**config.mk**
```make
export PLATFORM = asap7
export DESIGN_NAME = dcache_axi_bridge_flat
export DESIGN_NICKNAME = d
export VERILOG_FILES = /design/src/rtl/dcache_pkg.sv /design/src/rtl/dcache_axi_bridge_if.sv /design/src/rtl/dcache_wbeat_buf.sv /design/src/rtl/dcache_axi_bridge.sv /design/src/flat_wrapper.sv
export SDC_FILE = /design/constraint.sdc
export NUM_CORES = 1
export LEC_CHECK = 0
export BUFFER_PORTS_ARGS = -buffer_cell BUFx2_ASAP7_75t_R
export CORE_ASPECT_RATIO = 1.4
export CORE_MARGIN = 1
export CORE_UTILIZATION = 43
export CORNER = WC
export DETAILED_ROUTE_END_ITERATION = 6
export GPL_ROUTABILITY_DRIVEN = 0
export MAX_ROUTING_LAYER = M5
export PLACE_DENSITY = 0.83
export SETUP_SLACK_MARGIN = 2.0
export SYNTH_ARGS = -nofsm -noshare
export SYNTH_HDL_FRONTEND = slang
export SYNTH_SLANG_ARGS = --single-unit
```
**constraint.sdc**
```tcl
# times in ps, capacitances in fF
create_clock -name clk -period 405 [get_ports clk]
set_clock_uncertainty 15 [all_clocks]
set_input_delay 0 -clock clk [delete_from_list [all_inputs] [get_ports clk]]
set_output_delay 0 -clock clk [all_outputs]
set_load 1 [all_outputs]
```
**src/rtl/dcache_pkg.sv**
```systemverilog
// dcache_pkg: AXI channel payload structs, fixed burst encodings, bridge FSM
// state encoding and the line-alignment helper for the dCache AXI bridge.
package dcache_pkg;

   localparam logic [1:0] AXI_BURST_INCR = 2'b01;
   localparam logic [2:0] AXI_SIZE_4B    = 3'b010;
   localparam logic [1:0] AXI_RESP_OKAY  = 2'b00;

   typedef struct packed {
      logic [31:0] addr;
      logic [7:0]  len;
      logic [2:0]  size;
      logic [1:0]  burst;
      logic        valid;
   } axi_ar_t;

   typedef struct packed {
      logic [31:0] addr;
      logic [7:0]  len;
      logic [2:0]  size;
      logic [1:0]  burst;
      logic        valid;
   } axi_aw_t;

   typedef struct packed {
      logic [31:0] data;
      logic [1:0]  resp;
      logic        last;
      logic        valid;
   } axi_r_t;

   typedef struct packed {
      logic [31:0] data;
      logic [3:0]  strb;
      logic        last;
      logic        valid;
   } axi_w_t;

   typedef struct packed {
      logic [1:0] resp;
      logic       valid;
   } axi_b_t;

   // Encoding source for the bridge FSM; the top keeps plain logic constants.
   typedef enum logic [2:0] {
      BS_IDLE    = 3'd0,
      BS_RD_ADDR = 3'd1,
      BS_RD_DATA = 3'd2,
      BS_WR_ADDR = 3'd3,
      BS_WR_DATA = 3'd4,
      BS_WR_RESP = 3'd5
   } bridge_state_t;

   // Clear the byte-in-line offset bits of an address.
   function automatic logic [31:0] line_align(input logic [31:0] addr,
                                              input int unsigned line_words);
      logic [31:0] mask;
      mask = ~((32'(line_words) * 32'd4) - 32'd1);
      return addr & mask;
   endfunction

endpackage

```
**src/rtl/dcache_axi_bridge_if.sv**
```systemverilog
// dcache_axi_bridge_if: the five AXI4 channels between the bridge (master)
// and the memory system (slave).
interface dcache_axi_bridge_if;
   import dcache_pkg::*;

   axi_ar_t ar_req;
   logic    ar_ready;
   axi_r_t  r_in;
   logic    r_ready;
   axi_aw_t aw_req;
   logic    aw_ready;
   axi_w_t  w_req;
   logic    w_ready;
   axi_b_t  b_in;
   logic    b_ready;

   modport master (
      output ar_req, r_ready, aw_req, w_req, b_ready,
      input  ar_ready, r_in, aw_ready, w_ready, b_in
   );

   modport slave (
      input  ar_req, r_ready, aw_req, w_req, b_ready,
      output ar_ready, r_in, aw_ready, w_ready, b_in
   );

endinterface

```
**src/rtl/dcache_wbeat_buf.sv**
```systemverilog
// dcache_wbeat_buf: one-entry valid/ready register for the AXI W channel.
// Fills only while empty and drains on a handshake, so a capture and a drain
// never share a cycle (at most one beat every two cycles, no bypass).
module dcache_wbeat_buf (
   input  logic        clk,
   input  logic        reset,
   input  logic        in_valid,
   input  logic [31:0] in_data,
   output logic        out_valid,
   output logic [31:0] out_data,
   input  logic        out_ready
);

   logic        valid_q, valid_d;
   logic [31:0] data_q, data_d;

   // Next-state: drain when full and accepted, otherwise fill when empty.
   always_comb begin
      // NOTE: every variable gets a default first so no path leaves it unassigned and no latch is inferred.
      valid_d = valid_q;
      data_d  = data_q;
      if (valid_q) begin
         if (out_ready) begin
            valid_d = 1'b0;
         end
      end else if (in_valid) begin
         valid_d = 1'b1;
         data_d  = in_data;
      end
   end

   // Occupancy flag with synchronous reset.
   always_ff @(posedge clk) begin
      // NOTE: non-blocking assignments so every flop samples pre-edge values regardless of statement order.
      if (reset) begin
         valid_q <= 1'b0;
      end else begin
         valid_q <= valid_d;
      end
   end

   // Payload register.
   always_ff @(posedge clk) begin
      // NOTE: the payload is deliberately not reset; valid_q alone qualifies it.
      data_q <= data_d;
   end

   assign out_valid = valid_q;
   assign out_data  = data_q;

endmodule

```
**src/rtl/dcache_axi_bridge.sv**
```systemverilog
// dcache_axi_bridge: converts the dCache controller's word-at-a-time
// req/addr_ok/data_ok handshake into one AXI4 INCR burst per cache line
// (read burst for a refill, write burst plus response for a write-back).
// Optional feature macro: DCACHE_BRIDGE_ERR_EN -- when defined, bus_err is a
// sticky flag for non-OKAY R/B responses and R last/counter mismatches;
// when undefined, bus_err is tied low and resp/last are ignored.
module dcache_axi_bridge
   import dcache_pkg::*;
#(
   parameter int unsigned LINE_WORDS = 8
) (
   input  logic                       clk,
   input  logic                       reset,
   input  logic                       mem_req,
   input  logic                       mem_we,
   input  logic                       mem_wstart,
   input  logic [31:0]                mem_addr,
   input  logic [31:0]                mem_wdata,
   output logic                       mem_addr_ok,
   output logic                       mem_data_ok,
   output logic [31:0]                mem_rdata,
   output logic                       wb_ok,
   output logic                       bus_err,
   dcache_axi_bridge_if.master        axi
);

   localparam int unsigned   CW        = (LINE_WORDS > 1) ? $clog2(LINE_WORDS) : 1;
   localparam logic [CW-1:0] LAST_BEAT = CW'(LINE_WORDS - 1);
   localparam logic [7:0]    AXI_LEN   = 8'(LINE_WORDS - 1);

   // Legacy-compatible state constants taken from the shared encoding.
   localparam logic [2:0] IDLE    = BS_IDLE;
   localparam logic [2:0] RD_ADDR = BS_RD_ADDR;
   localparam logic [2:0] RD_DATA = BS_RD_DATA;
   localparam logic [2:0] WR_ADDR = BS_WR_ADDR;
   localparam logic [2:0] WR_DATA = BS_WR_DATA;
   localparam logic [2:0] WR_RESP = BS_WR_RESP;

   logic [2:0]    state_q, state_d;
   logic [31:0]   addr_q, addr_d;
   logic [CW-1:0] cnt_q, cnt_d;

   logic          wbuf_in_valid;
   logic          wbuf_out_valid;
   logic [31:0]   wbuf_out_data;
   logic          w_fire;
   logic          r_fire;
   logic          b_fire;
   logic          last_beat;

   assign last_beat = (cnt_q == LAST_BEAT);
   assign r_fire    = (state_q == RD_DATA) && axi.r_in.valid;
   assign w_fire    = wbuf_out_valid && axi.w_ready;
   assign b_fire    = (state_q == WR_RESP) && axi.b_in.valid;

   // Controller write words are only taken during the data phase of a write-back.
   assign wbuf_in_valid = (state_q == WR_DATA) && mem_req;

   dcache_wbeat_buf u_wbeat_buf (
      .clk       (clk),
      .reset     (reset),
      .in_valid  (wbuf_in_valid),
      .in_data   (mem_wdata),
      .out_valid (wbuf_out_valid),
      .out_data  (wbuf_out_data),
      .out_ready (axi.w_ready)
   );

   // FSM next-state, latched line address and beat counter.
   always_comb begin
      state_d = state_q;
      addr_d  = addr_q;
      cnt_d   = cnt_q;
      case (state_q)
         IDLE: begin
            if (mem_req && !mem_we) begin
               addr_d  = line_align(mem_addr, LINE_WORDS);
               state_d = RD_ADDR;
            end else if (mem_req && mem_we && mem_wstart) begin
               addr_d  = line_align(mem_addr, LINE_WORDS);
               state_d = WR_ADDR;
            end
         end
         RD_ADDR: begin
            if (axi.ar_ready) begin
               cnt_d   = '0;
               state_d = RD_DATA;
            end
         end
         RD_DATA: begin
            // The counter, not r.last, decides when the burst is over.
            if (r_fire) begin
               cnt_d = cnt_q + CW'(1);
               if (last_beat) begin
                  state_d = IDLE;
               end
            end
         end
         WR_ADDR: begin
            if (axi.aw_ready) begin
               cnt_d   = '0;
               state_d = WR_DATA;
            end
         end
         WR_DATA: begin
            if (w_fire) begin
               cnt_d = cnt_q + CW'(1);
               if (last_beat) begin
                  state_d = WR_RESP;
               end
            end
         end
         WR_RESP: begin
            if (b_fire) begin
               state_d = IDLE;
            end
         end
         default: begin
            state_d = IDLE;
         end
      endcase
   end

   // FSM state and beat counter with synchronous reset.
   always_ff @(posedge clk) begin
      if (reset) begin
         state_q <= IDLE;
         cnt_q   <= '0;
      end else begin
         state_q <= state_d;
         cnt_q   <= cnt_d;
      end
   end

   // Line address register; only meaningful while a burst is in flight.
   always_ff @(posedge clk) begin
      addr_q <= addr_d;
   end

`ifdef DCACHE_BRIDGE_ERR_EN
   logic err_q, err_d;

   // Sticky error: bad R/B response or r.last disagreeing with the counter.
   always_comb begin
      err_d = err_q;
      if (r_fire && ((axi.r_in.resp != AXI_RESP_OKAY) || (axi.r_in.last != last_beat))) begin
         err_d = 1'b1;
      end
      if (b_fire && (axi.b_in.resp != AXI_RESP_OKAY)) begin
         err_d = 1'b1;
      end
   end

   // Error flag clears only on reset.
   always_ff @(posedge clk) begin
      if (reset) begin
         err_q <= 1'b0;
      end else begin
         err_q <= err_d;
      end
   end

   assign bus_err = err_q;
`else
   // Response codes and r.last have no consumer when error reporting is off.
   logic unused_err_fields;
   assign unused_err_fields = ^{axi.r_in.resp, axi.r_in.last, axi.b_in.resp};
   assign bus_err = 1'b0;
`endif

   // Controller-side handshake pulses; rdata is a straight pass of the R beat.
   assign mem_addr_ok = ((state_q == RD_ADDR) && axi.ar_ready) ||
                        ((state_q == WR_ADDR) && axi.aw_ready);
   assign mem_data_ok = r_fire || w_fire;
   assign mem_rdata   = axi.r_in.data;
   assign wb_ok       = b_fire;

   // AXI channel drives; burst shape is fixed, only address and valid vary.
   assign axi.ar_req = '{addr:  addr_q,
                         len:   AXI_LEN,
                         size:  AXI_SIZE_4B,
                         burst: AXI_BURST_INCR,
                         valid: (state_q == RD_ADDR)};
   assign axi.aw_req = '{addr:  addr_q,
                         len:   AXI_LEN,
                         size:  AXI_SIZE_4B,
                         burst: AXI_BURST_INCR,
                         valid: (state_q == WR_ADDR)};
   assign axi.w_req  = '{data:  wbuf_out_data,
                         strb:  4'hF,
                         last:  last_beat,
                         valid: wbuf_out_valid};
   assign axi.r_ready = (state_q == RD_DATA);
   assign axi.b_ready = (state_q == WR_RESP);

endmodule

```
**src/flat_wrapper.sv**
```systemverilog
// flat-port wrapper written by rule: the top's interface ports become plain ports
module dcache_axi_bridge_flat import dcache_pkg::*;
#(
   parameter int unsigned LINE_WORDS = 8
)
  (clk, reset, mem_req, mem_we, mem_wstart, mem_addr, mem_wdata, mem_addr_ok, mem_data_ok, mem_rdata, wb_ok, bus_err, axi_ar_req, axi_r_ready, axi_aw_req, axi_w_req, axi_b_ready, axi_ar_ready, axi_r_in, axi_aw_ready, axi_w_ready, axi_b_in);
  dcache_axi_bridge_if axi_i ();
  input  logic clk;
  input  logic reset;
  input  logic mem_req;
  input  logic mem_we;
  input  logic mem_wstart;
  input  logic [31:0] mem_addr;
  input  logic [31:0] mem_wdata;
  output logic mem_addr_ok;
  output logic mem_data_ok;
  output logic [31:0] mem_rdata;
  output logic wb_ok;
  output logic bus_err;
  output wire logic [$bits(axi_i.ar_req)-1:0] axi_ar_req;
  output wire logic [$bits(axi_i.r_ready)-1:0] axi_r_ready;
  output wire logic [$bits(axi_i.aw_req)-1:0] axi_aw_req;
  output wire logic [$bits(axi_i.w_req)-1:0] axi_w_req;
  output wire logic [$bits(axi_i.b_ready)-1:0] axi_b_ready;
  input wire logic [$bits(axi_i.ar_ready)-1:0] axi_ar_ready;
  input wire logic [$bits(axi_i.r_in)-1:0] axi_r_in;
  input wire logic [$bits(axi_i.aw_ready)-1:0] axi_aw_ready;
  input wire logic [$bits(axi_i.w_ready)-1:0] axi_w_ready;
  input wire logic [$bits(axi_i.b_in)-1:0] axi_b_in;
  assign axi_ar_req = axi_i.ar_req;
  assign axi_r_ready = axi_i.r_ready;
  assign axi_aw_req = axi_i.aw_req;
  assign axi_w_req = axi_i.w_req;
  assign axi_b_ready = axi_i.b_ready;
  assign axi_i.ar_ready = axi_ar_ready;
  assign axi_i.r_in = axi_r_in;
  assign axi_i.aw_ready = axi_aw_ready;
  assign axi_i.w_ready = axi_w_ready;
  assign axi_i.b_in = axi_b_in;
  dcache_axi_bridge #(.LINE_WORDS(LINE_WORDS)) u_core (.clk(clk), .reset(reset), .mem_req(mem_req), .mem_we(mem_we), .mem_wstart(mem_wstart), .mem_addr(mem_addr), .mem_wdata(mem_wdata), .mem_addr_ok(mem_addr_ok), .mem_data_ok(mem_data_ok), .mem_rdata(mem_rdata), .wb_ok(wb_ok), .bus_err(bus_err), .axi(axi_i));
endmodule
```
==> run metrics, run 1 <==
status=complete, no violations; RSZ-0062 raised after global routing=true; clock sinks=between 60 and 70; Pwr Density=approximately 11000 nW/um^2; non-filler cells, final=just under 900; reg2reg end=u_core.state_q[1]; worst setup margin=approximately 1.8 ps; fill cell count=roughly 430; leading cell types in the layout, fill and taps excluded=BUFx2, INVx1, DFFHQNx1; CTS root buffer=BUFx4; post-route ant nets=0; ant diodes=0; htree depth=3; Worst Hold End=u_core.addr_q[27]; Pre-Repair DR Iteration Count=4; Peak VDD IR=0.003461 V; most common cell after layout, fill and taps aside=BUFx2; crit path DAT=roughly 460 ps; synth top area cells=DFFHQNx1, BUFx2, NOR2x1; largest net degree at the start of global routing=36; count of final hold-check violations=0; worst slack, placed=12.94 ps; largest area contributor in the synthesized netlist=DFFHQNx1; Yosys top cell area share=between 30% and 40%; Hold Path Origin=mem_addr[27]; All-Layer GR Usage=around an eighth; #FFs+latches synth=66; Max-Cap Viols=0; DRT M2 WL=~510 um; vias in the first global route=4119; Via density=around 5.5; Setup-failing EPs final=0; Syn-to-layout area delta=60.05%; Port Buf Inserts=about 160; site row count=46; critical path fanouts, max=4; WL/cell=~1.8 um; Via Count=slightly below 5000; CTS tree=done; Ports=approximately 280; DR WL M3=782 um; Nets=between 900 and 1000; die height=between 10 and 15 um; Syn Area/Cell=roughly 0.11 um^2; Hold Worst Slack=2.143 ps; cts bufs inserted=9; Req. time, crit path=463 ps; Syn Inst Count=433; Worst Tran Pin Value=81.03 ps; R2R depth=6; first-pass GRT wire length=1934 um; Setup CP Type=flip-flop to flip-flop; share of layout cells above drive strength 1=approximately three fifths; Final min period=around 400 ps; M4 Routed Length=198 um; Cells after DPL=a little over 600; die area=around 160 um^2; Die X=10.95 um; final worst path period share=99.55%; Initial DRC Count=56; Skew-Pair Late Insertion Delay=around 90 ps; setup_tns=0 ps; total power=a little under 0.9 mW; sequential element share of the synthesized area=approximately two fifths; post-DP HPWL=~870 um; synth warn=1; routed wire length=around 1600 um; hold path cells=5; fmax=roughly 2500 MHz; core area=between 100 and 150 um^2; area of the mapped netlist=about 48 um^2; Unique masters post-synth=29; fin. max-slew vios=0; crit end category=flip-flop; worst reg2reg path startpoint=u_core.state_q[2]; crit path launch type=flip-flop; GRT overflow=0; # DRC=0; Initial Util=a little over two fifths; worst rel slew slack=about three quarters; Lkg Pwr=~940 nW; Worst R2R Setup Slack=2 ps; Reg clk slew, reported paths=roughly 38 ps; Clock Tree Buf Depth=2; hold crit path type=primary input to flip-flop
[cell families after synthesis]
kind of cell	synth area share [%]
DFF	39.95
xor gates and xnor gates	0.3329
buffers and inverters	27.18
AOI/OAI and AO/OA	15.16
other	0.1816
and+or+nand+nor	17.19
[Yosys cell counts]
master,n
BUFx2,106
AND5x1,1
OA21x2,6
TIELOx1,1
XOR2x2,1
OAI21x1,4
NOR2x1,63
NOR3x1,1
AND2x2,4
DFFHQNx1,66
TIEHIx1,1
BUFx12f,3
INVx2,3
INVx1,70
BUFx6f,6
BUFx3,4
AO21x1,61
AOI21x1,1
BUFx4f,1
AO222x2,1
AO32x1,2
OA211x2,2
AND4x1,1
OR3x1,5
OR4x1,2
AND3x1,12
AO22x1,1
OR2x2,1
NAND2x1,3
[flip-flops by register name, indices dropped and copies added (netlist names)]
name	flops
u_core.addr_q	27
u_core.cnt_q	3
u_core.state_q	3
u_core.u_wbeat_buf.out_data	32
u_core.u_wbeat_buf.out_valid	1
[report_power, final]
| part | leakage, nW | switching (mW) | internal [mW] | total (mW) |
|---|---|---|---|---|
| Combinational | 691 | 0.190 | 0.234 | 0.424 |
| Sequential | 207 | 0.0493 | 0.272 | 0.321 |
| Clock | 43.8 | 0.0588 | 0.0816 | 0.140 |
[area by class of cell]
cell class	instances	area (um^2)	share of cell area, %
Clock inverter	3	0.2916	0.3782
Timing Repair Buffer	435	32.08	41.60
Tap cell	92	2.683	3.480
Multi-Input combinational cell	172	15.76	20.44
Inverter	73	3.237	4.198
Tie cell	41	1.793	2.326
Sequential cell	66	19.26	24.98
Clock buffer	12	1.997	2.591
[metrics by stage]
stage | utilization, % | area, um^2
floorplan | - | 49.88
global placement | 50.36 | 55.72
detailed placement | 50.36 | 55.72
CTS | 61.00 | 67.51
global route | 69.67 | 77.10
finish | 69.67 | 77.10
[how the worst max path moves through the flow]
stage	from	end	slack (ps)	cells past startpoint
detailed placement	u_core.state_q[1]	u_core.state_q[2]	13	6
floorplan	u_core.state_q[2]	u_core.state_q[2]	26	7
global route	u_core.state_q[2]	u_core.state_q[1]	-4	6
finish	u_core.state_q[2]	u_core.state_q[1]	2	6
CTS	u_core.state_q[1]	wb_ok	5	5
global placement	u_core.state_q[1]	u_core.state_q[2]	24	6
[critical path, stage by stage (launching register included)]
cell and delay (ps):
DFFHQNx1 106, BUFx6f 41, XOR2x2 43, AND2x2 33, AO222x2 66, OR4x1 66, OAI21x1 15
[routing by layer]
metal / GRT usage, % / part of all wire, % / up-vias
M6: - / 0 / 0
M2: 18.25 / 32 / 2393
M3: 19.59 / 49 / 455
M5: 3.970 / 6.4 / 0
M1: - / - / 1910
M4: 4.104 / 12 / 126
M7: - / 0 / -
[timing repair]
item / CTS / global route
hold endpoints to repair: 98 / 90
pin swaps: 0 / 1
gates cloned: 0 / 0
hold buffers: 129 / 121
setup buffers: 1 / 8
endpoints found under the setup margin: 1 / 19
resized for setup: 1 / 7
Power figures use the tool's default switching activity.
==> run 2: changes to the inputs <==
Settings changed: BUFFER_PORTS_ARGS -buffer_cell BUFx2_ASAP7_75t_R to not set, CORE_UTILIZATION 43 to 45, DONT_BUFFER_PORTS set to 1, PLACE_DENSITY 0.83 to not set.
==> run 2 against run 1 <==
  * The run now ends with negative hold slack unresolved
  * First-iteration DRC count is 52% higher
  * Sequential share of layout area up 5.8 points
  * Flip-flop and latch count unchanged
  * Total power shrank 16%
  * Critical path depth did not move
  * Clock-buffer cell count rose by 2
  * Final area is 19% lower
  * Critical path type unchanged
==> run metrics, run 2 (synthesis gave the netlist of run 1 again) <==
crit path DAT=approximately 450 ps; Final min period=392.3 ps; fill cell count=490; post-route ant nets=0; most common cell after layout, fill and taps aside=BUFx2; core area=around 110 um^2; Port Buf Inserts=0; instance count on the critical path=6; first-pass GRT wire length=1439 um; htree depth=3; worst path cell trace=BUFx3 -> AND3x1 -> AO222x2 -> NOR3x1 -> BUFx2 -> AO32x1; Pre-Repair DR Iteration Count=4; Peak VDD IR=0.003214 V; Buf+Inv Stages, Crit Path=2; Lkg Pwr=between 700 and 800 nW; Reg clk slew, reported paths=approximately 35 ps; Setup CP Type=flip-flop to flip-flop; Initial DRC Count=85; crit path launch type=flip-flop; crit-path leading delay family=compound AO/OA/AOI/OAI gates; fmax=between 2000 and 3000 MHz; count of final hold-check violations=66; routed wire length=1124 um; Req. time, crit path=between 400 and 500 ps; Ports=279; # DRC=0; Hold Worst Slack=-70.45 ps; fin. max-slew vios=0; Worst Tran Pin Value=roughly 82 ps; hold path cells=2; cts bufs inserted=9; clock sinks=66; area of the multi-input gates=around 16 um^2; Via Count=about 3800; CP max-delay cell=DFFHQNx1; WL/cell=between 1.5 and 2 um; setup_tns=0 ps; post-DP HPWL=656.4 um; share of layout cells above drive strength 1=44.43%; die height=~14 um; crit end category=flip-flop; Via density=about 5.5; Max-Cap Viols=0; max incr delay on CP=approximately 110 ps; final worst path period share=approximately 97%; Clock Tree Buf Depth=2; Initial Util=45.60%; RSZ-0062 raised after global routing=false; leading cell types in the layout, fill and taps excluded=BUFx2, INVx1, DFFHQNx1; Die X=about 11 um; die area=between 150 and 200 um^2; CTS root buffer=BUFx4; status=finished, violations left; ant diodes=0; vias in the first global route=between 3000 and 4000; All-Layer GR Usage=under 10%; violated checks=negative hold slack; max reg flops=32; R2R depth=6; Pwr Density=about 12000 nW/um^2; Setup-failing EPs final=0; worst rel slew slack=between 70% and 80%; Nets=between 700 and 800; Syn-to-layout area delta=29.84%; critical path fanouts, max=7; GRT overflow=0; CTS tree=done; hold crit path type=primary input to flip-flop; largest net degree at the start of global routing=35; Skew-Pair Late Insertion Delay=90 ps; Reg area=just under 20 um^2; site row count=45
run 2: changes by cell type in the layout (fill, tap and decap cells not counted):
cell and delta:
BUFx10 +1, BUFx2 -201, BUFx3 -2, BUFx5 +1
BUFx6f +2, BUFx8 -1, DFFHQNx1 +1, DFFHQNx2 -1
INVx3 -1, OR3x1 +1, OR3x2 -1
run 2: metal layers:
metal / GRT usage, % / vias to the layer above / wire length (um)
M7: - / - / 0
M6: - / 0 / 0
M5: 7.255 / 0 / 162
M4: 3.970 / 180 / 123
M3: 12.70 / 359 / 478
M2: 13.33 / 1763 / 358
M1: - / 1507 / -
run 2: what timing repair did:
action / 4_1_cts / 5_1_grt
gates resized for setup: 0 / 2
endpoints found under the setup margin: 0 / 4
hold buffers: 101 / 116
endpoints found under the hold margin: 98 / 68
setup buffers: 0 / 2
run 2: where the power goes:
part	internal [mW]	switching (mW)	leakage, nW
clock network	0.0907	0.0571	48.0
registers	0.271	0.0444	206
logic	0.141	0.142	470
total	0.503	0.243	724
run 2: through the flow:
step           instances  total power [mW]  setup WS (ps)  area (um^2)  util [%]
2_1_floorplan        472            0.5891          25.54        49.88         -
3_3_place_gp         456            0.5630          20.81        44.06     41.71
3_5_place_dp         456            0.5648          18.13        44.06     41.71
4_1_cts              573            0.7282          5.960        53.92     51.04
5_1_grt              691            0.7756          1.575        62.55     59.21
6_report             691            0.7467          12.73        62.55     59.21
run 2: final timing paths:
kind                                        start                end  slack, ps
worst max register to register  u_core.state_q[1]  u_core.state_q[2]         13
worst max-delay path            u_core.state_q[1]  u_core.state_q[2]         13
worst min-delay path                 mem_addr[28]  u_core.addr_q[28]        -70
worst min register to register    u_core.cnt_q[1]    u_core.cnt_q[1]         91
run 2: final cells by class:
type                    count  area share (%)
flip-flops and latches     66           30.77
repair buffers            233           27.83
multi-input cells         172           25.17
inverters                  73           5.175
well taps                  90           4.196
clock buffers              14           3.636
tie cells                  41           2.867
clock inverters             2          0.3497
==> run 3: changes to the inputs <==
--- a/config.mk
+++ b/config.mk
@@ -13,7 +13,10 @@
 export DONT_BUFFER_PORTS = 1
 export GPL_ROUTABILITY_DRIVEN = 0
+export GPL_TIMING_DRIVEN = 0
 export MAX_ROUTING_LAYER = M5
 export SETUP_SLACK_MARGIN = 2.0
 export SYNTH_ARGS = -nofsm -noshare
 export SYNTH_HDL_FRONTEND = slang
+export SYNTH_HIERARCHICAL = 1
+export SYNTH_MINIMUM_KEEP_SIZE = 0
 export SYNTH_SLANG_ARGS = --single-unit
==> constraint.sdc (replaced) <==
# times in ps, capacitances in fF
create_clock -name clk -period 405 [get_ports clk]
set_clock_uncertainty 15 [all_clocks]
set_input_delay 40.5 -clock clk [delete_from_list [all_inputs] [get_ports clk]]
set_output_delay 40.5 -clock clk [all_outputs]
set_load 1 [all_outputs]
==> run 3 against run 2 <==
  * The run ends with negative setup slack unresolved
  * Core utilization increased by 7.0 points
  * Sequential share of layout area decreased by 4.5 points
  * Critical path depth increased by 2
  * Final area increased by 17%
  * Worst hold slack improved by 75 ps
  * Final cell count increased by 15%
  * Clock power decreased by 3%
  * Register-to-register slack got worse by 18 ps
  * Setup slack got worse by 18 ps
  * Non-clock buffer count increased by 101
  * Critical path type unchanged
  * First-iteration DRC count decreased by 13%
==> run metrics, run 3 <==
critical path fanouts, max=10; first-pass GRT wire length=1921 um; setup_tns=-30.65 ps; largest net degree at the start of global routing=12; cts bufs inserted=9; hold crit path type=primary input to flip-flop; WL/cell=1.704 um; core area=110.7 um^2; Worst Tran Pin Value=93.37 ps; P_int=between 0.5 and 0.6 mW; Syn-to-layout area delta=44.16%; Final min period=410.5 ps; Pwr Density=11200 nW/um^2; Clk pwr share=17.5%; Port Buf Inserts=0; Clock Tree Buf Depth=2; RSZ-0062 raised after global routing=true; main combinational cell family by area after synthesis=buffers and inverters; top cells by count, synth=BUFx2, INVx1, DFFHQNx1; non-filler cells, final=between 700 and 800; crit path DAT=480 ps; ant diodes=0; # DRC=0; total power=about 0.8 mW; #FFs+latches synth=66; max incr delay on CP=approximately 90 ps; post-DP HPWL=between 900 and 1000 um; Via Count=approximately 4400; status=finished, violations left; worst path cell trace=BUFx6f -> AND2x2 -> AND3x1 -> OA21x2 -> BUFx3 -> BUFx3 -> NOR2x1 -> AO21x1; All-Layer GR Usage=around 12%; count of final hold-check violations=0; Syn Inst Count=approximately 440; crit-path leading delay family=buffers and inverters; Unique masters post-synth=33; area of the mapped netlist=just over 50 um^2; Buf+Inv Stages, Crit Path=3; most frequent cell after synthesis=BUFx2; Async SR Flop Fraction=0%; CTS root buffer=BUFx4; Syn Area/Cell=0.1152 um^2; post-route ant nets=0; Peak VDD IR=between 0.003 and 0.004 V; Nets=just over 800; complex-gate fraction of the synthesized area=approximately 22%; clock sinks=66; most common cell after layout, fill and taps aside=BUFx2; Initial DRC Count=74; worst setup margin=-5.488 ps; Yosys top cell area share=between 30% and 40%; Reg power frac=between 40% and 50%; GRT overflow=0; Initial Util=45.92%; Ports=~280; Pre-Repair DR Iteration Count=4; Final Util=between 60% and 70%; Req. time, crit path=~470 ps; most used cell, CP=BUFx3; crit path launch type=flip-flop; synth warn=34; Gate power share=roughly two fifths; Switching Share=32.06%; site row count=46; Reg clk slew, reported paths=approximately 32 ps; Setup CP Type=flip-flop to flip-flop; htree depth=3; max reg flops=32; synth top area cells=DFFHQNx1, BUFx2, AOI21x1; worst rel slew slack=70.82%; largest area contributor in the synthesized netlist=DFFHQNx1; CP max-delay cell=DFFHQNx1; Via density=~5.5; Synth Flop Type=DFFHQNx1; Cells after DPL=around 570; routed wire length=1355 um; Skew-Pair Late Insertion Delay=around 90 ps; Max-Cap Viols=0; fill cell count=567; fin. max-slew vios=0; crit end category=flip-flop; final worst path period share=101.4%; Setup-failing EPs final=12; die height=14.57 um; CTS tree=done; share of layout cells above drive strength 1=57.47%; post-synthesis xor/xnor area fraction=less than 1%; switching power=~0.26 mW; Simple-Gate Fraction of Synth Area=a little under an eighth; leading cell types in the layout, fill and taps excluded=BUFx2, INVx1, DFFHQNx1; fmax=2436 MHz; violated checks=negative setup slack; Hold Worst Slack=4.846 ps; adder-cell area share of the yosys netlist=0%; Lkg Pwr=a little under 1000 nW; Die X=about 11 um; vias in the first global route=~4200; sequential element share of the synthesized area=between 30% and 40%; die area=around 160 um^2
run 3: cell count changes after synthesis, sizes merged, moves of 2 or more:
| cell | before | now |
|---|---|---|
| AND2 | 4 | 10 |
| NOR2 | 63 | 29 |
| AO32 | 2 | 4 |
| BUF | 120 | 127 |
| AND3 | 12 | 8 |
| AOI21 | 1 | 34 |
| OA21 | 6 | 3 |
| NAND2 | 3 | 1 |
run 3: timing repair:
item                                    CTS  global route
hold buffers                            120            65
gates resized for setup                  14             8
setup buffers                            11            12
cloned                                    0             1
endpoints found under the setup margin   14            42
endpoints found under the hold margin    66            34
pin swaps                                 8             9
run 3: layout make-up:
type	count	area, um^2	area share, %
sequential	66	19.25	26.27
multi-input combinational	174	17.77	24.26
timing repair buffer	209	15.40	21.02
buffer	125	10.63	14.51
inverter	72	3.353	4.578
tap	92	2.683	3.662
clock buffer	15	2.304	3.145
tie	41	1.793	2.448
clock inverter	1	0.07290	0.09952
run 3: final timing paths:
| path | start | to | slack, ps | depth (start not counted) |
|---|---|---|---|---|
| worst min register to register | u_core/u_wbeat_buf/out_data[14] | u_core/u_wbeat_buf/out_data[14] | 89 | 2 |
| worst max-delay path | u_core/state_q[1] | u_core/addr_q[14] | -5 | 8 |
| worst max register to register | u_core/state_q[1] | u_core/addr_q[14] | -5 | 8 |
| worst min-delay path | mem_req | u_core/state_q[1] | 5 | 4 |
run 3: stage by stage:
stage,cell area [um^2],setup slack [ps]
5_1_grt,73.25,-16.67
3_3_place_gp,55.46,-39.25
3_5_place_dp,55.46,-38.68
2_1_floorplan,52.78,-14.86
4_1_cts,67.35,-7.003
6_report,73.25,-5.488
run 3: power groups by stage:
stage	sequential [mW]	combinational (mW)	clock, mW
detailed placement	0.339	0.298	0
floorplan	0.334	0.271	0
global route	0.338	0.362	0.149
finish	0.333	0.344	0.143
global placement	0.337	0.296	0
CTS	0.332	0.327	0.144
run 3: cell families after synthesis:
| logic type | Yosys count |
|---|---|
| AO/OA/AOI/OAI | 109 |
| XOR/XNOR | 2 |
| buffers and inverters | 199 |
| flip-flops | 66 |
| other | 2 |
| AND/OR/NAND/NOR | 63 |
run 3: worst register-to-register path, delay by kind of cell (launching register included):
kind                   cells  stage delay, ps
buffers and inverters      3             135
DFF                        1              90
and+or+nand+nor            3              98
AOI/OAI and AO/OA          2              68
run 3: routing by layer:
layer | track usage (%) | up-vias | wire [um]
M2 | 17.63 | 2086 | 424
M4 | 4.733 | 168 | 161
M3 | 17.21 | 391 | 628
M7 | - | - | 0
M1 | - | 1746 | -
M6 | - | 0 | 0
M5 | 6.189 | 0 | 139
